## config.mk

```make
export PLATFORM = ihp-sg13g2
export DESIGN_NAME = filtro_window_ctrl_flat
export DESIGN_NICKNAME = d
export VERILOG_FILES = /design/src/rtl/filtro_pkg.sv /design/src/rtl/filtro_window_ctrl_if.sv /design/src/rtl/filtro_out_fifo.sv /design/src/rtl/filtro_window_ctrl.sv /design/src/flat_wrapper.sv
export SDC_FILE = /design/constraint.sdc
export NUM_CORES = 1
export LEC_CHECK = 0
export BUFFER_PORTS_ARGS = -buffer_cell sg13g2_buf_2
export CORE_ASPECT_RATIO = 0.8
export CORE_MARGIN = 35
export CORE_UTILIZATION = 60
export CTS_BUF_LIST = sg13g2_buf_8 sg13g2_buf_16
export DETAILED_ROUTE_END_ITERATION = 8
export PLACE_DENSITY_LB_ADDON = 0.1
export SYNTH_ARGS = -nofsm -noshare
export SYNTH_HDL_FRONTEND = slang
export SYNTH_SLANG_ARGS = --single-unit
```

## constraint.sdc

```tcl
create_clock -name clock -period 3.1 [get_ports clock]
set_input_delay 0.62 -clock clock [delete_from_list [all_inputs] [get_ports clock]]
set_output_delay 0.62 -clock clock [all_outputs]
set_load 0.02 [all_outputs]
```

## src/rtl/filtro_pkg.sv

```systemverilog
// rtl/filtro_pkg.sv - shared states, tap counts and width helpers for the middle-filter sequencer
package filtro_pkg;

   typedef enum logic [2:0] {IDLE, FIRST, PRIME, RUN, FLUSH, DRAIN} state_e;

   localparam int NUM_TAPS = 8;
   localparam int PRE_PAD  = 3;
   localparam int POST_PAD = 4;

   function automatic int sample_w(input int dw);
      return dw + 2;
   endfunction

   function automatic int result_w(input int dw);
      return dw + 3;
   endfunction

endpackage

```

## src/rtl/filtro_window_ctrl_if.sv

```systemverilog
// rtl/filtro_window_ctrl_if.sv - sample input stream and result output stream of the window sequencer
interface filtro_window_ctrl_if #(
   parameter int DATA_WIDTH = 8
);
   logic                         in_valid;
   logic                         in_ready;
   logic signed [DATA_WIDTH+1:0] in_sample;
   logic                         out_valid;
   logic                         out_ready;
   logic signed [DATA_WIDTH+2:0] out_data;

   modport master (
      output in_valid, in_sample, out_ready,
      input  in_ready, out_valid, out_data
   );

   modport slave (
      input  in_valid, in_sample, out_ready,
      output in_ready, out_valid, out_data
   );
endinterface

```

## src/rtl/filtro_out_fifo.sv

```systemverilog
// rtl/filtro_out_fifo.sv - synchronous result FIFO with same-cycle push and pop
module filtro_out_fifo #(
   parameter int DEPTH = 4,
   parameter int WIDTH = 11
) (
   input  logic             clock,
   input  logic             reset,
   input  logic             push_i,
   input  logic [WIDTH-1:0] din_i,
   input  logic             pop_i,
   output logic [WIDTH-1:0] dout_o,
   output logic             empty_o,
   output logic             full_o
);
   localparam int AW = (DEPTH > 1) ? $clog2(DEPTH) : 1;
   localparam int CW = $clog2(DEPTH + 1);

   logic [WIDTH-1:0] mem_q [DEPTH];
   logic [AW-1:0]    wr_q, wr_d, rd_q, rd_d;
   logic [CW-1:0]    count_q, count_d;
   logic             do_push, do_pop;

   function automatic logic [AW-1:0] bump(input logic [AW-1:0] p);
      return (p == AW'(DEPTH - 1)) ? '0 : p + AW'(1);
   endfunction

   assign empty_o = (count_q == '0);
   assign full_o  = (count_q == CW'(DEPTH));
   assign do_push = push_i && !full_o;
   assign do_pop  = pop_i && !empty_o;
   assign dout_o  = mem_q[rd_q];

   always_comb begin
      wr_d    = wr_q;
      rd_d    = rd_q;
      count_d = count_q + CW'(do_push) - CW'(do_pop);
      if (do_push) wr_d = bump(wr_q);
      if (do_pop)  rd_d = bump(rd_q);
   end

   always_ff @(posedge clock) begin
      if (reset) begin
         wr_q    <= '0;
         rd_q    <= '0;
         count_q <= '0;
      end else begin
         wr_q    <= wr_d;
         rd_q    <= rd_d;
         count_q <= count_d;
      end
   end

   always_ff @(posedge clock) begin
      if (do_push) mem_q[wr_q] <= din_i;
   end
endmodule

```

## src/rtl/filtro_window_ctrl.sv

```systemverilog
// rtl/filtro_window_ctrl.sv - sliding 8-tap window with edge replication, credit-gated issue to the
// middle filter and backpressured return of its results
module filtro_window_ctrl #(
   parameter int DATA_WIDTH     = 8,
   parameter int ROW_WIDTH      = 64,
   parameter int FILTER_LATENCY = 1,
   parameter int OUT_DEPTH      = 4
) (
   input  logic                         clock,
   input  logic                         reset,
   input  logic                         start,
   filtro_window_ctrl_if.slave          s_if,
   output logic signed [DATA_WIDTH+1:0] tap0,
   output logic signed [DATA_WIDTH+1:0] tap1,
   output logic signed [DATA_WIDTH+1:0] tap2,
   output logic signed [DATA_WIDTH+1:0] tap3,
   output logic signed [DATA_WIDTH+1:0] tap4,
   output logic signed [DATA_WIDTH+1:0] tap5,
   output logic signed [DATA_WIDTH+1:0] tap6,
   output logic signed [DATA_WIDTH+1:0] tap7,
   output logic                         filt_en,
   input  logic signed [DATA_WIDTH+2:0] filt_out,
   output logic                         row_done,
   output logic                         busy
);
   import filtro_pkg::*;

   localparam int SW = sample_w(DATA_WIDTH);
   localparam int RW = result_w(DATA_WIDTH);
   localparam int CW = $clog2(ROW_WIDTH + 1);
   localparam int KW = $clog2(OUT_DEPTH + 1);
   localparam int FW = $clog2(POST_PAD);

   state_e                      state_q, state_d;
   logic [NUM_TAPS-1:0][SW-1:0] win_q, win_d;
   logic [CW-1:0]               scnt_q, scnt_d, ocnt_q, ocnt_d;
   logic [FW-1:0]               fcnt_q, fcnt_d;
   logic [KW-1:0]               credits_q, credits_d;
   logic [FILTER_LATENCY:0]     tok_q;
   logic                        issue, in_rdy, out_hs, has_credit;
   logic                        fifo_push, fifo_empty, fifo_full;

   assign has_credit = (credits_q != '0);
   assign out_hs     = s_if.out_valid && s_if.out_ready;
   assign busy       = (state_q != IDLE);
   assign filt_en    = busy;
   assign s_if.in_ready = in_rdy;

   always_comb begin
      state_d  = state_q;
      win_d    = win_q;
      scnt_d   = scnt_q;
      ocnt_d   = out_hs ? ocnt_q + CW'(1) : ocnt_q;
      fcnt_d   = fcnt_q;
      in_rdy   = 1'b0;
      issue    = 1'b0;
      row_done = 1'b0;
      case (state_q)
         IDLE: begin
            if (start) begin
               state_d = FIRST;
               scnt_d  = '0;
               ocnt_d  = '0;
               fcnt_d  = '0;
            end
         end
         FIRST: begin
            in_rdy = 1'b1;
            if (s_if.in_valid) begin
               win_d   = {NUM_TAPS{s_if.in_sample}};
               scnt_d  = CW'(1);
               state_d = PRIME;
            end
         end
         PRIME: begin
            // credits are always full here, so the first issue needs no gating
            in_rdy = 1'b1;
            if (s_if.in_valid) begin
               win_d  = {s_if.in_sample, win_q[NUM_TAPS-1:1]};
               scnt_d = scnt_q + CW'(1);
               if (scnt_q == CW'(PRE_PAD + 1)) begin
                  issue   = 1'b1;
                  state_d = (scnt_q == CW'(ROW_WIDTH - 1)) ? FLUSH : RUN;
               end
            end
         end
         RUN: begin
            in_rdy = has_credit;
            if (s_if.in_valid && has_credit) begin
               win_d  = {s_if.in_sample, win_q[NUM_TAPS-1:1]};
               scnt_d = scnt_q + CW'(1);
               issue  = 1'b1;
               if (scnt_q == CW'(ROW_WIDTH - 1)) state_d = FLUSH;
            end
         end
         FLUSH: begin
            if (has_credit) begin
               win_d  = {win_q[NUM_TAPS-1], win_q[NUM_TAPS-1:1]};
               fcnt_d = fcnt_q + FW'(1);
               issue  = 1'b1;
               if (fcnt_q == FW'(POST_PAD - 1)) state_d = DRAIN;
            end
         end
         DRAIN: begin
            if (out_hs && ocnt_q == CW'(ROW_WIDTH - 1)) begin
               row_done = 1'b1;
               state_d  = IDLE;
            end
         end
         default: state_d = IDLE;
      endcase
      credits_d = credits_q + KW'(out_hs) - KW'(issue);
   end

   always_ff @(posedge clock) begin
      if (reset) begin
         state_q   <= IDLE;
         win_q     <= '0;
         scnt_q    <= '0;
         ocnt_q    <= '0;
         fcnt_q    <= '0;
         credits_q <= KW'(OUT_DEPTH);
         tok_q     <= '0;
      end else begin
         state_q   <= state_d;
         win_q     <= win_d;
         scnt_q    <= scnt_d;
         ocnt_q    <= ocnt_d;
         fcnt_q    <= fcnt_d;
         credits_q <= credits_d;
         // stage 0 is the cycle the issued window sits on the taps; the last stage meets filt_out
         tok_q     <= {tok_q[FILTER_LATENCY-1:0], issue};
      end
   end

   assign tap0 = win_q[0];
   assign tap1 = win_q[1];
   assign tap2 = win_q[2];
   assign tap3 = win_q[3];
   assign tap4 = win_q[4];
   assign tap5 = win_q[5];
   assign tap6 = win_q[6];
   assign tap7 = win_q[7];

   assign fifo_push      = tok_q[FILTER_LATENCY] && !fifo_full;
   assign s_if.out_valid = !fifo_empty;

   filtro_out_fifo #(
      .DEPTH (OUT_DEPTH),
      .WIDTH (RW)
   ) u_fifo (
      .clock   (clock),
      .reset   (reset),
      .push_i  (fifo_push),
      .din_i   (filt_out),
      .pop_i   (out_hs),
      .dout_o  (s_if.out_data),
      .empty_o (fifo_empty),
      .full_o  (fifo_full)
   );
endmodule
```

## src/flat_wrapper.sv

```systemverilog
// flat-port wrapper written by rule: the top's interface ports become plain ports
module filtro_window_ctrl_flat import filtro_pkg::*;
#(
   parameter int DATA_WIDTH     = 8,
   parameter int ROW_WIDTH      = 64,
   parameter int FILTER_LATENCY = 1,
   parameter int OUT_DEPTH      = 4
)
  (clock, reset, start, tap0, tap1, tap2, tap3, tap4, tap5, tap6, tap7, filt_en, filt_out, row_done, busy, s_if_in_valid, s_if_in_sample, s_if_out_ready, s_if_in_ready, s_if_out_valid, s_if_out_data);
  filtro_window_ctrl_if #(.DATA_WIDTH(DATA_WIDTH)) s_if_i ();
  input  logic clock;
  input  logic reset;
  input  logic start;
  output logic signed [DATA_WIDTH+1:0] tap0;
  output logic signed [DATA_WIDTH+1:0] tap1;
  output logic signed [DATA_WIDTH+1:0] tap2;
  output logic signed [DATA_WIDTH+1:0] tap3;
  output logic signed [DATA_WIDTH+1:0] tap4;
  output logic signed [DATA_WIDTH+1:0] tap5;
  output logic signed [DATA_WIDTH+1:0] tap6;
  output logic signed [DATA_WIDTH+1:0] tap7;
  output logic filt_en;
  input  logic signed [DATA_WIDTH+2:0] filt_out;
  output logic row_done;
  output logic busy;
  input wire logic [$bits(s_if_i.in_valid)-1:0] s_if_in_valid;
  input wire logic [$bits(s_if_i.in_sample)-1:0] s_if_in_sample;
  input wire logic [$bits(s_if_i.out_ready)-1:0] s_if_out_ready;
  output wire logic [$bits(s_if_i.in_ready)-1:0] s_if_in_ready;
  output wire logic [$bits(s_if_i.out_valid)-1:0] s_if_out_valid;
  output wire logic [$bits(s_if_i.out_data)-1:0] s_if_out_data;
  assign s_if_i.in_valid = s_if_in_valid;
  assign s_if_i.in_sample = s_if_in_sample;
  assign s_if_i.out_ready = s_if_out_ready;
  assign s_if_in_ready = s_if_i.in_ready;
  assign s_if_out_valid = s_if_i.out_valid;
  assign s_if_out_data = s_if_i.out_data;
  filtro_window_ctrl #(.DATA_WIDTH(DATA_WIDTH), .ROW_WIDTH(ROW_WIDTH), .FILTER_LATENCY(FILTER_LATENCY), .OUT_DEPTH(OUT_DEPTH)) u_core (.clock(clock), .reset(reset), .start(start), .s_if(s_if_i), .tap0(tap0), .tap1(tap1), .tap2(tap2), .tap3(tap3), .tap4(tap4), .tap5(tap5), .tap6(tap6), .tap7(tap7), .filt_en(filt_en), .filt_out(filt_out), .row_done(row_done), .busy(busy));
endmodule
```

==> flow_summary.json, run 1 <==
{
  "status": "complete, but fails checks",
  "violations": "max-fanout violations",
  "whs_ps": 260,
  "finalNetCount": 1139,
  "postCtsHoldBufs": 0,
  "io_buffers": 121,
  "drt-wirelength-per-cell_um": 26.2,
  "via_per_inst": 5.54,
  "cts_made_buffers": 49,
  "h-tree-depth": 5,
  "drv_fanout": 1,
  "drc": 0,
  "period_minus_slack_ps": 2120,
  "drt_wl_total_um": 29200,
  "ys_types": 37,
  "leakagePower_nw": 433,
  "drtIter0Drc": 286,
  "drt-metal2-wl_um": 14700,
  "finalCritPeriodShare_pct": 68.2,
  "slew_headroom_pct": 71.9,
  "cp.arrival_ps": 1500,
  "worstPathMaxFanout": 6,
  "cts-resized-gates": 0,
  "cts.clk_slew.worst_paths_ps": 30,
  "setup_viol": 0,
  "place.gp.congestion": 0.559,
  "core_area_um2": 22800,
  "peakVddDrop_v": 0.00508,
  "worst_setup_path_start_kind": "register",
  "ys_warn_count": 1,
  "maxCapViolations": 0,
  "fp.dieW_um": 243,
  "num_antenna_cells": 0,
  "rr_worst_depth": 10,
  "place_hpwl_um": 22500,
  "place_area_um2": 16200,
  "worst_r2r_endpoint": "u_core.tap0[3]$_SDFFE_PP0P_",
  "ys_ff_latch": 157,
  "finalSetupTns_ps": 0,
  "hold_path.class": "reg2reg",
  "cts.sinks": 157,
  "n_tap_cell": 0,
  "cts_buffer_depth": 3,
  "dr.pass1.iters": 4,
  "slew_violations": 0,
  "hold_viol": 0,
  "p_per_area_nw_per_um2": 430,
  "grt_pass1_wl_um": 44600,
  "areaGrowthSynthToFinish_pct": 23.7,
  "final.setup_skew_ps": 10.2,
  "critPathCapture": "s_if_out_data[4]",
  "cp.required_ps": 2480,
  "io_pins": 122,
  "fp.dieH_um": 208,
  "timing.fmax_mhz": 473,
  "cts_tree": "done",
  "clk_latency_ps": 370,
  "groute.usage.overall_pct": 7.66,
  "stdcell_area_um2": 17700,
  "syn-instance-count": 790,
  "antenna_found_initial": 0,
  "grt_max_degree": 17,
  "timing.rr.start": "u_core.state_q[1]$_SDFFE_PP0P_",
  "wl_metal4_um": 357,
  "r2r_slack_ps": 1170,
  "worstMarginPinSlew_ps": 704,
  "rsz0062_at_grt": "false",
  "root_buffer": "buf_8",
  "most-common-layout-cells": "dfrbpq_1, tiehi, nor3_1, buf_2, nor2_1",
  "dieArea_um2": 50500,
  "synth.avg_cell_area_um2": 18.1,
  "postCtsSetupBuffers": 0,
  "routed-via-count": 6166,
  "metal3WireLength_um": 14100,
  "grt_pass1_vias": 6606,
  "start_util_pct": 62.7,
  "synth_area_um2": 14300,
  "antenna_left": 0,
  "endpoint_kind": "primary output",
  "overflow": 0,
  "crit_type": "reg2out",
  "ys_seq_area_share_pct": 53.8,
  "drive_gt1_share_pct": 16.2,
  "rows": 35
}
per-stage QoR:
stage | instances | worst slack (ps) | power (W) | utilization [%]
2_1_floorplan | 946 | 1200 | 0.00490 | -
3_3_place_gp | 1062 | 1120 | 0.00538 | 71.0
3_5_place_dp | 1062 | 1080 | 0.00541 | 71.0
4_1_cts | 1114 | 955 | 0.00764 | 77.6
5_1_grt | 1114 | 915 | 0.00794 | 77.6
6_report | 1114 | 985 | 0.00761 | 77.6
worst min-delay path by stage:
stage	slack, ps	startpoint	cells after the start	endpoint
2_1_floorplan	250	u_core.tok_q[0]$_SDFF_PP0_	1	u_core.tok_q[1]$_SDFF_PP0_
3_3_place_gp	250	u_core.tok_q[0]$_SDFF_PP0_	1	u_core.tok_q[1]$_SDFF_PP0_
3_5_place_dp	250	u_core.tok_q[0]$_SDFF_PP0_	1	u_core.tok_q[1]$_SDFF_PP0_
4_1_cts	260	u_core.tok_q[0]$_SDFF_PP0_	1	u_core.tok_q[1]$_SDFF_PP0_
5_1_grt	270	u_core.tok_q[0]$_SDFF_PP0_	1	u_core.tok_q[1]$_SDFF_PP0_
6_report	260	u_core.tok_q[0]$_SDFF_PP0_	1	u_core.tok_q[1]$_SDFF_PP0_
synth_stat cells:
library cell / n / share of area (%)
nor4_1: 2 / 0.15
or2_1: 6 / 0.38
nor3_2: 3 / 0.34
nor2b_1: 78 / 4.9
xor2_1: 2 / 0.20
nand3_1: 14 / 0.89
nand2_1: 44 / 2.2
nor3_1: 149 / 9.4
nand2b_1: 9 / 0.57
xnor2_1: 12 / 1.2
inv_1: 10 / 0.38
buf_4: 8 / 0.81
tiehi: 1 / 0.051
nor2_1: 94 / 4.8
a221oi_1: 4 / 0.41
nor2_2: 2 / 0.15
nand3b_1: 2 / 0.18
and2_1: 18 / 1.1
buf_1: 39 / 2.0
mux4_1: 11 / 2.9
mux2_1: 49 / 6.2
buf_16: 1 / 0.32
and3_2: 1 / 0.089
a21oi_2: 1 / 0.10
a21o_2: 1 / 0.10
a21o_1: 2 / 0.18
and4_2: 1 / 0.11
buf_2: 8 / 0.51
dfrbpq_1: 157 / 54
a21oi_1: 23 / 1.5
buf_8: 13 / 2.1
and4_1: 1 / 0.10
o21ai_1: 13 / 0.82
nand4_1: 3 / 0.23
a22oi_1: 4 / 0.30
or3_2: 1 / 0.10
or3_1: 3 / 0.27
per-layer routing:
| layer | share of wire, % | GRT usage (%) |
|---|---|---|
| Metal3 | 48 | 13.6 |
| Metal5 | 0.0069 | 0 |
| Metal2 | 50 | 17.4 |
| Metal4 | 1.2 | 0 |
kinds of logic (layout without fill, tap and decap cells):
family	count (synthesis)	after routing	share of synthesized area, %
buffers and inverters	79	247	6.14
and+or+nand+nor	431	431	26.1
DFF	157	157	53.8
AOI/OAI and AO/OA	48	48	3.37
other	1	157	0.0507
xor gates and xnor gates	14	14	1.42
muxes	60	60	9.15
registers in the layout, summed over array words and instances (netlist names), named ones only:
signal	cells
u_core.tap5	10
u_core.tap4	10
u_core.tap6	10
u_core.tap7	10
u_core.tap2	10
u_core.tok_q	2
u_core.state_q	3
u_core.ocnt_q	7
u_core.u_fifo.count_q	3
u_core.scnt_q	7
u_core.tap1	10
u_core.u_fifo.wr_q	2
u_core.tap0	10
u_core.u_fifo.mem_q	44
u_core.u_fifo.rd_q	2
u_core.credits_q	3
u_core.fcnt_q	2
u_core.tap3	10
final cells by class:
class | instances | area [um2]
clock buffer | 49 | 1500
clock inverter | 3 | 16.3
fill | 951 | 5100
inverter | 10 | 54.4
multi-input combinational | 553 | 5730
sequential | 157 | 7690
tie | 157 | 1140
timing repair buffer | 185 | 1560
worst max-delay path: stages, from the launching register on:
cell      delay [ps]
dfrbpq_1         350
buf_1            340
mux4_1           330
buf_2            110
power breakdown:
part | internal (W) | switching [W]
sequential | 0.00333 | 0.000200
clock | 0.00153 | 0.000676
combinational | 0.000766 | 0.00111
(Power assumes the default switching activity.)
==> run 2, diff against run 1 <==
CORE_UTILIZATION = 57   (was 60)
clock period = 2 ns   (was 3.1 ns; I/O delays follow)
==> run 2 against run 1 <==
Effect of this change:
- the flow still finishes with violations (max-fanout violations)
- power is 55% higher
- die area is 3.6% higher
- wire length is 1.9% higher
- cell area is 0.46% higher
- first-iteration DRC count is 2.8% lower
- via count is 0.84% higher
- flip-flop and latch count stayed put
- global-route usage is 0.22 points lower
- clock-buffer cell count stayed put
- critical endpoint is now s_if_out_data[5]
==> flow_summary.json, run 2 (synthesized netlist as in run 1, its figures left out) <==
{
  "timing.fmax_mhz": 577,
  "rr_worst_depth": 8,
  "slew_violations": 0,
  "finalCritPeriodShare_pct": 86.6,
  "antenna_left": 0,
  "cts_buffer_depth": 3,
  "antenna_found_initial": 0,
  "period_minus_slack_ps": 1730,
  "grt_pass1_wl_um": 45300,
  "drtIter0Drc": 278,
  "rows": 36,
  "p_per_area_nw_per_um2": 665,
  "core_area_um2": 24000,
  "finalNetCount": 1148,
  "fp.dieW_um": 247,
  "cts.sinks": 157,
  "final.setup_skew_ps": 7.52,
  "finalSetupTns_ps": 0,
  "hold_path.class": "in2reg",
  "n_tap_cell": 0,
  "root_buffer": "buf_8",
  "drive_gt1_share_pct": 16.6,
  "peakVddDrop_v": 0.0118,
  "drt_wl_total_um": 29800,
  "groute.usage.overall_pct": 7.44,
  "leakagePower_nw": 501,
  "cts_made_buffers": 49,
  "place_hpwl_um": 22600,
  "fp.dieH_um": 212,
  "grt_max_degree": 17,
  "postCtsHoldBufs": 0,
  "stdcell_area_um2": 17800,
  "crit_type": "reg2out",
  "endpoint_kind": "primary output",
  "routed-via-count": 6218,
  "io_pins": 122,
  "dieArea_um2": 52300,
  "drc": 0,
  "worstMarginPinSlew_ps": 558,
  "via_per_inst": 5.54,
  "cp.arrival_ps": 1330,
  "drv_fanout": 1,
  "num_antenna_cells": 0,
  "overflow": 0,
  "whs_ps": 211,
  "metal3WireLength_um": 14300,
  "top_register": "u_core.u_fifo.mem_q",
  "clk_latency_ps": 370,
  "hold_viol": 0,
  "wl_metal4_um": 640,
  "violations": "max-fanout violations",
  "cts.clk_slew.worst_paths_ps": 30,
  "path_cells": "buf_2, mux4_1, buf_2",
  "slowest_stage": "dfrbpq_1",
  "rsz0062_at_grt": "false",
  "postCtsSetupBuffers": 0,
  "drt-wirelength-per-cell_um": 26.5,
  "status": "complete, but fails checks",
  "cp.required_ps": 1600,
  "postLayoutCoreUtil_pct": 74.0,
  "h-tree-depth": 5,
  "cts-resized-gates": 0,
  "hold_depth": 3,
  "dr.pass1.iters": 4,
  "grt_pass1_vias": 6668,
  "place.gp.congestion": 0.540,
  "drt-metal2-wl_um": 14900,
  "cts_tree": "done",
  "crit_path_frequent_cell": "buf_2",
  "setup_viol": 0,
  "io_buffers": 121,
  "worstPathMaxFanout": 7,
  "slew_headroom_pct": 77.7,
  "worst_setup_path_start_kind": "register",
  "largest_register_ffs": 44,
  "cpPeakStageDelay_ps": 310,
  "place_area_um2": 16300,
  "most-common-layout-cells": "dfrbpq_1, tiehi, nor3_1, buf_2, nor2_1",
  "start_util_pct": 59.5,
  "maxCapViolations": 0,
  "areaGrowthSynthToFinish_pct": 24.3
}
run 2: cell types whose count changed in the layout (fill, tap and decap cells not counted):
cell   previous run  this run
buf_2           121       126
buf_4             0         1
buf_1            64        67
run 2: per-stage QoR:
| stage | total power [W] | setup WS (ps) | cells |
|---|---|---|---|
| 6_report | 0.0118 | 268 | 1123 |
| 5_1_grt | 0.0124 | 177 | 1123 |
| 4_1_cts | 0.0119 | 243 | 1123 |
| 3_5_place_dp | 0.00845 | 407 | 1071 |
| 3_3_place_gp | 0.00839 | 450 | 1071 |
| 2_1_floorplan | 0.00759 | 541 | 946 |
run 2: area by class of cell:
type / count / area, um2
Timing Repair Buffer: 194 / 1640
Fill cell: 1074 / 6260
Multi-Input combinational cell: 553 / 5730
Clock inverter: 3 / 16.3
Sequential cell: 157 / 7690
Tie cell: 157 / 1140
Clock buffer: 49 / 1500
Inverter: 10 / 54.4
run 2: path summary, 6_finish.rpt:
| path | from | end | slack [ps] |
|---|---|---|---|
| setup reg to reg | u_core.credits_q[1]$_SDFF_PP0_ | u_core.tap3[6]$_SDFFE_PP0P_ | 410 |
| setup / recovery | register | s_if_out_data[5] | 270 |
| hold / removal | s_if_in_sample[1] | u_core.tap7[1]$_SDFFE_PP0P_ | 210 |
| hold reg to reg | u_core.tok_q[0]$_SDFF_PP0_ | u_core.tok_q[1]$_SDFF_PP0_ | 270 |
run 2: critical path, delay by kind of cell, from the launching register on:
family,cells,cell delay (ps)
buffers and inverters,2,370
flip-flops,1,310
multiplexers,1,290
run 2: per-layer routing:
layer | vias up | share of wire, % | track usage (%)
Metal1 | 3333 | - | -
Metal2 | 2802 | 50 | 16.6
Metal3 | 83 | 48 | 13.2
Metal4 | 0 | 2.2 | 0.260
Metal5 | - | 0 | 0
run 2: report_power, final:
group	internal, W	total (W)	switching, W
sequential	0.00517	0.00548	0.000308
clock	0.00237	0.00343	0.00105
combinational	0.00122	0.00292	0.00170
==> run 3, diff against run 2 <==
PLACE_DENSITY = 0.8   (was not set)
PLACE_DENSITY_LB_ADDON = not set   (was 0.1)
==> run 3 against run 2 <==
Effect of this change:
- the run still ends with max-fanout violations unresolved
- via count is 0.27% higher
- power is 0.22% higher
- sequential share of layout area hardly changed
- clock-buffer cell count stayed put
- hold slack better by 0.73 ps
- global-route usage is 0.18 points higher
- clock skew is 5.2 ps higher
- first-iteration DRC count is 20% higher
- register-to-register slack better by 40 ps
- cell count hardly changed
- fmax is 0.73% lower
==> flow_summary.json, run 3 (synthesized netlist as in run 1, its figures left out) <==
{
  "finalCritPeriodShare_pct": 87.2,
  "place.gp.congestion": 0.539,
  "place_ws_ps": 438,
  "antenna_found_initial": 0,
  "p_per_area_nw_per_um2": 666,
  "place_hpwl_um": 23500,
  "drtIter0Drc": 333,
  "areaGrowthSynthToFinish_pct": 24.4,
  "most-common-layout-cells": "dfrbpq_1, tiehi, nor3_1, buf_2, nor2_1",
  "cts_buffer_depth": 3,
  "status": "complete, but fails checks",
  "io_pins": 122,
  "cts_made_buffers": 49,
  "final.setup_skew_ps": 12.7,
  "fp.dieW_um": 247,
  "dr.pass1.iters": 5,
  "hold_path.class": "in2reg",
  "cts.clk_slew.worst_paths_ps": 30,
  "leakagePower_nw": 506,
  "core_area_um2": 24000,
  "grt_pass1_wl_um": 46300,
  "drt_wl_total_um": 30300,
  "top_register": "u_core.u_fifo.mem_q",
  "worstMarginPinSlew_ps": 469,
  "slew_headroom_pct": 81.3,
  "regArea_um2": 7690,
  "largest_register_ffs": 44,
  "slew_violations": 0,
  "hold_viol": 0,
  "root_buffer": "buf_8",
  "io_buffers": 121,
  "drt-wirelength-per-cell_um": 27.0,
  "fp.dieH_um": 212,
  "drc": 0,
  "start_util_pct": 59.5,
  "setup_viol": 0,
  "clk_latency_ps": 370,
  "period_minus_slack_ps": 1740,
  "peakVddDrop_v": 0.00597,
  "timing.fmax_mhz": 573,
  "cts.sinks": 157,
  "cp.required_ps": 1600,
  "routed-via-count": 6235,
  "cts-resized-gates": 0,
  "grt_max_degree": 17,
  "cts_tree": "done",
  "via_per_inst": 5.55,
  "drive_gt1_share_pct": 16.7,
  "antenna_left": 0,
  "violations": "max-fanout violations",
  "postCtsHoldBufs": 0,
  "groute.usage.overall_pct": 7.61,
  "rsz0062_at_grt": "false",
  "worstPathMaxFanout": 6,
  "grt_pass1_vias": 6622,
  "place_inst": 1072,
  "fillers": 1054,
  "drv_fanout": 1,
  "endpoint_kind": "primary output",
  "crit_type": "reg2out",
  "r2r_slack_ps": 450,
  "dieArea_um2": 52300,
  "setup_ws_ps": 255,
  "finalNetCount": 1149,
  "n_tap_cell": 0,
  "overflow": 0,
  "postCtsSetupBuffers": 0,
  "worst_setup_path_start_kind": "register",
  "finalSetupTns_ps": 0,
  "rows": 36,
  "num_antenna_cells": 0,
  "maxCapViolations": 0,
  "cp.arrival_ps": 1340,
  "multi_input_area_um2": 5730,
  "fin_cells": 1124,
  "h-tree-depth": 5
}
## run 3: worst max-delay path, cell delays in order, from the launching register on
cell and delay (ps):
dfrbpq_1 360, buf_4 240, mux4_1 260, buf_2 110
## run 3: routing by layer
layer   global-route usage (%)  up-vias  routed length (um)
Metal1                       -     3328                   -
Metal2                    18.2     2809               15800
Metal3                    12.7       96               13900
Metal4                  0.0895        2                 608
Metal5                       0        -                   5
## run 3: final cells by class
type	instances	share of cell area [%]
Clock buffer	49	8.46
Sequential cell	157	43.2
Clock inverter	3	0.0918
Inverter	10	0.306
Tie cell	157	6.41
Timing Repair Buffer	195	9.30
Multi-Input combinational cell	553	32.2
## run 3: stage by stage
step	util, %	total power (W)	hold slack (ps)	instance area (um2)
finish	74.0	0.0118	212	17800
detailed placement	67.7	0.00846	249	16300
floorplan	-	0.00759	246	15400
CTS	74.0	0.0119	189	17800
global route	74.0	0.0124	200	17800
global placement	67.7	0.00837	248	16300
## run 3: final timing paths
kind / from / cells past startpoint / endpoint
hold reg to reg: u_core.tok_q[0]$_SDFF_PP0_ / 1 / u_core.tok_q[1]$_SDFF_PP0_
setup / recovery: register / 3 / s_if_out_data[9]
hold / removal: s_if_in_sample[5] / 3 / u_core.tap7[5]$_SDFFE_PP0P_
setup reg to reg: u_core.state_q[1]$_SDFFE_PP0P_ / 9 / u_core.tap3[5]$_SDFFE_PP0P_
## run 3: power by group
part / switching (W) / internal, W
Sequential: 0.000307 / 0.00517
Clock: 0.00105 / 0.00237
Combinational: 0.00173 / 0.00122
Total: 0.00309 / 0.00876
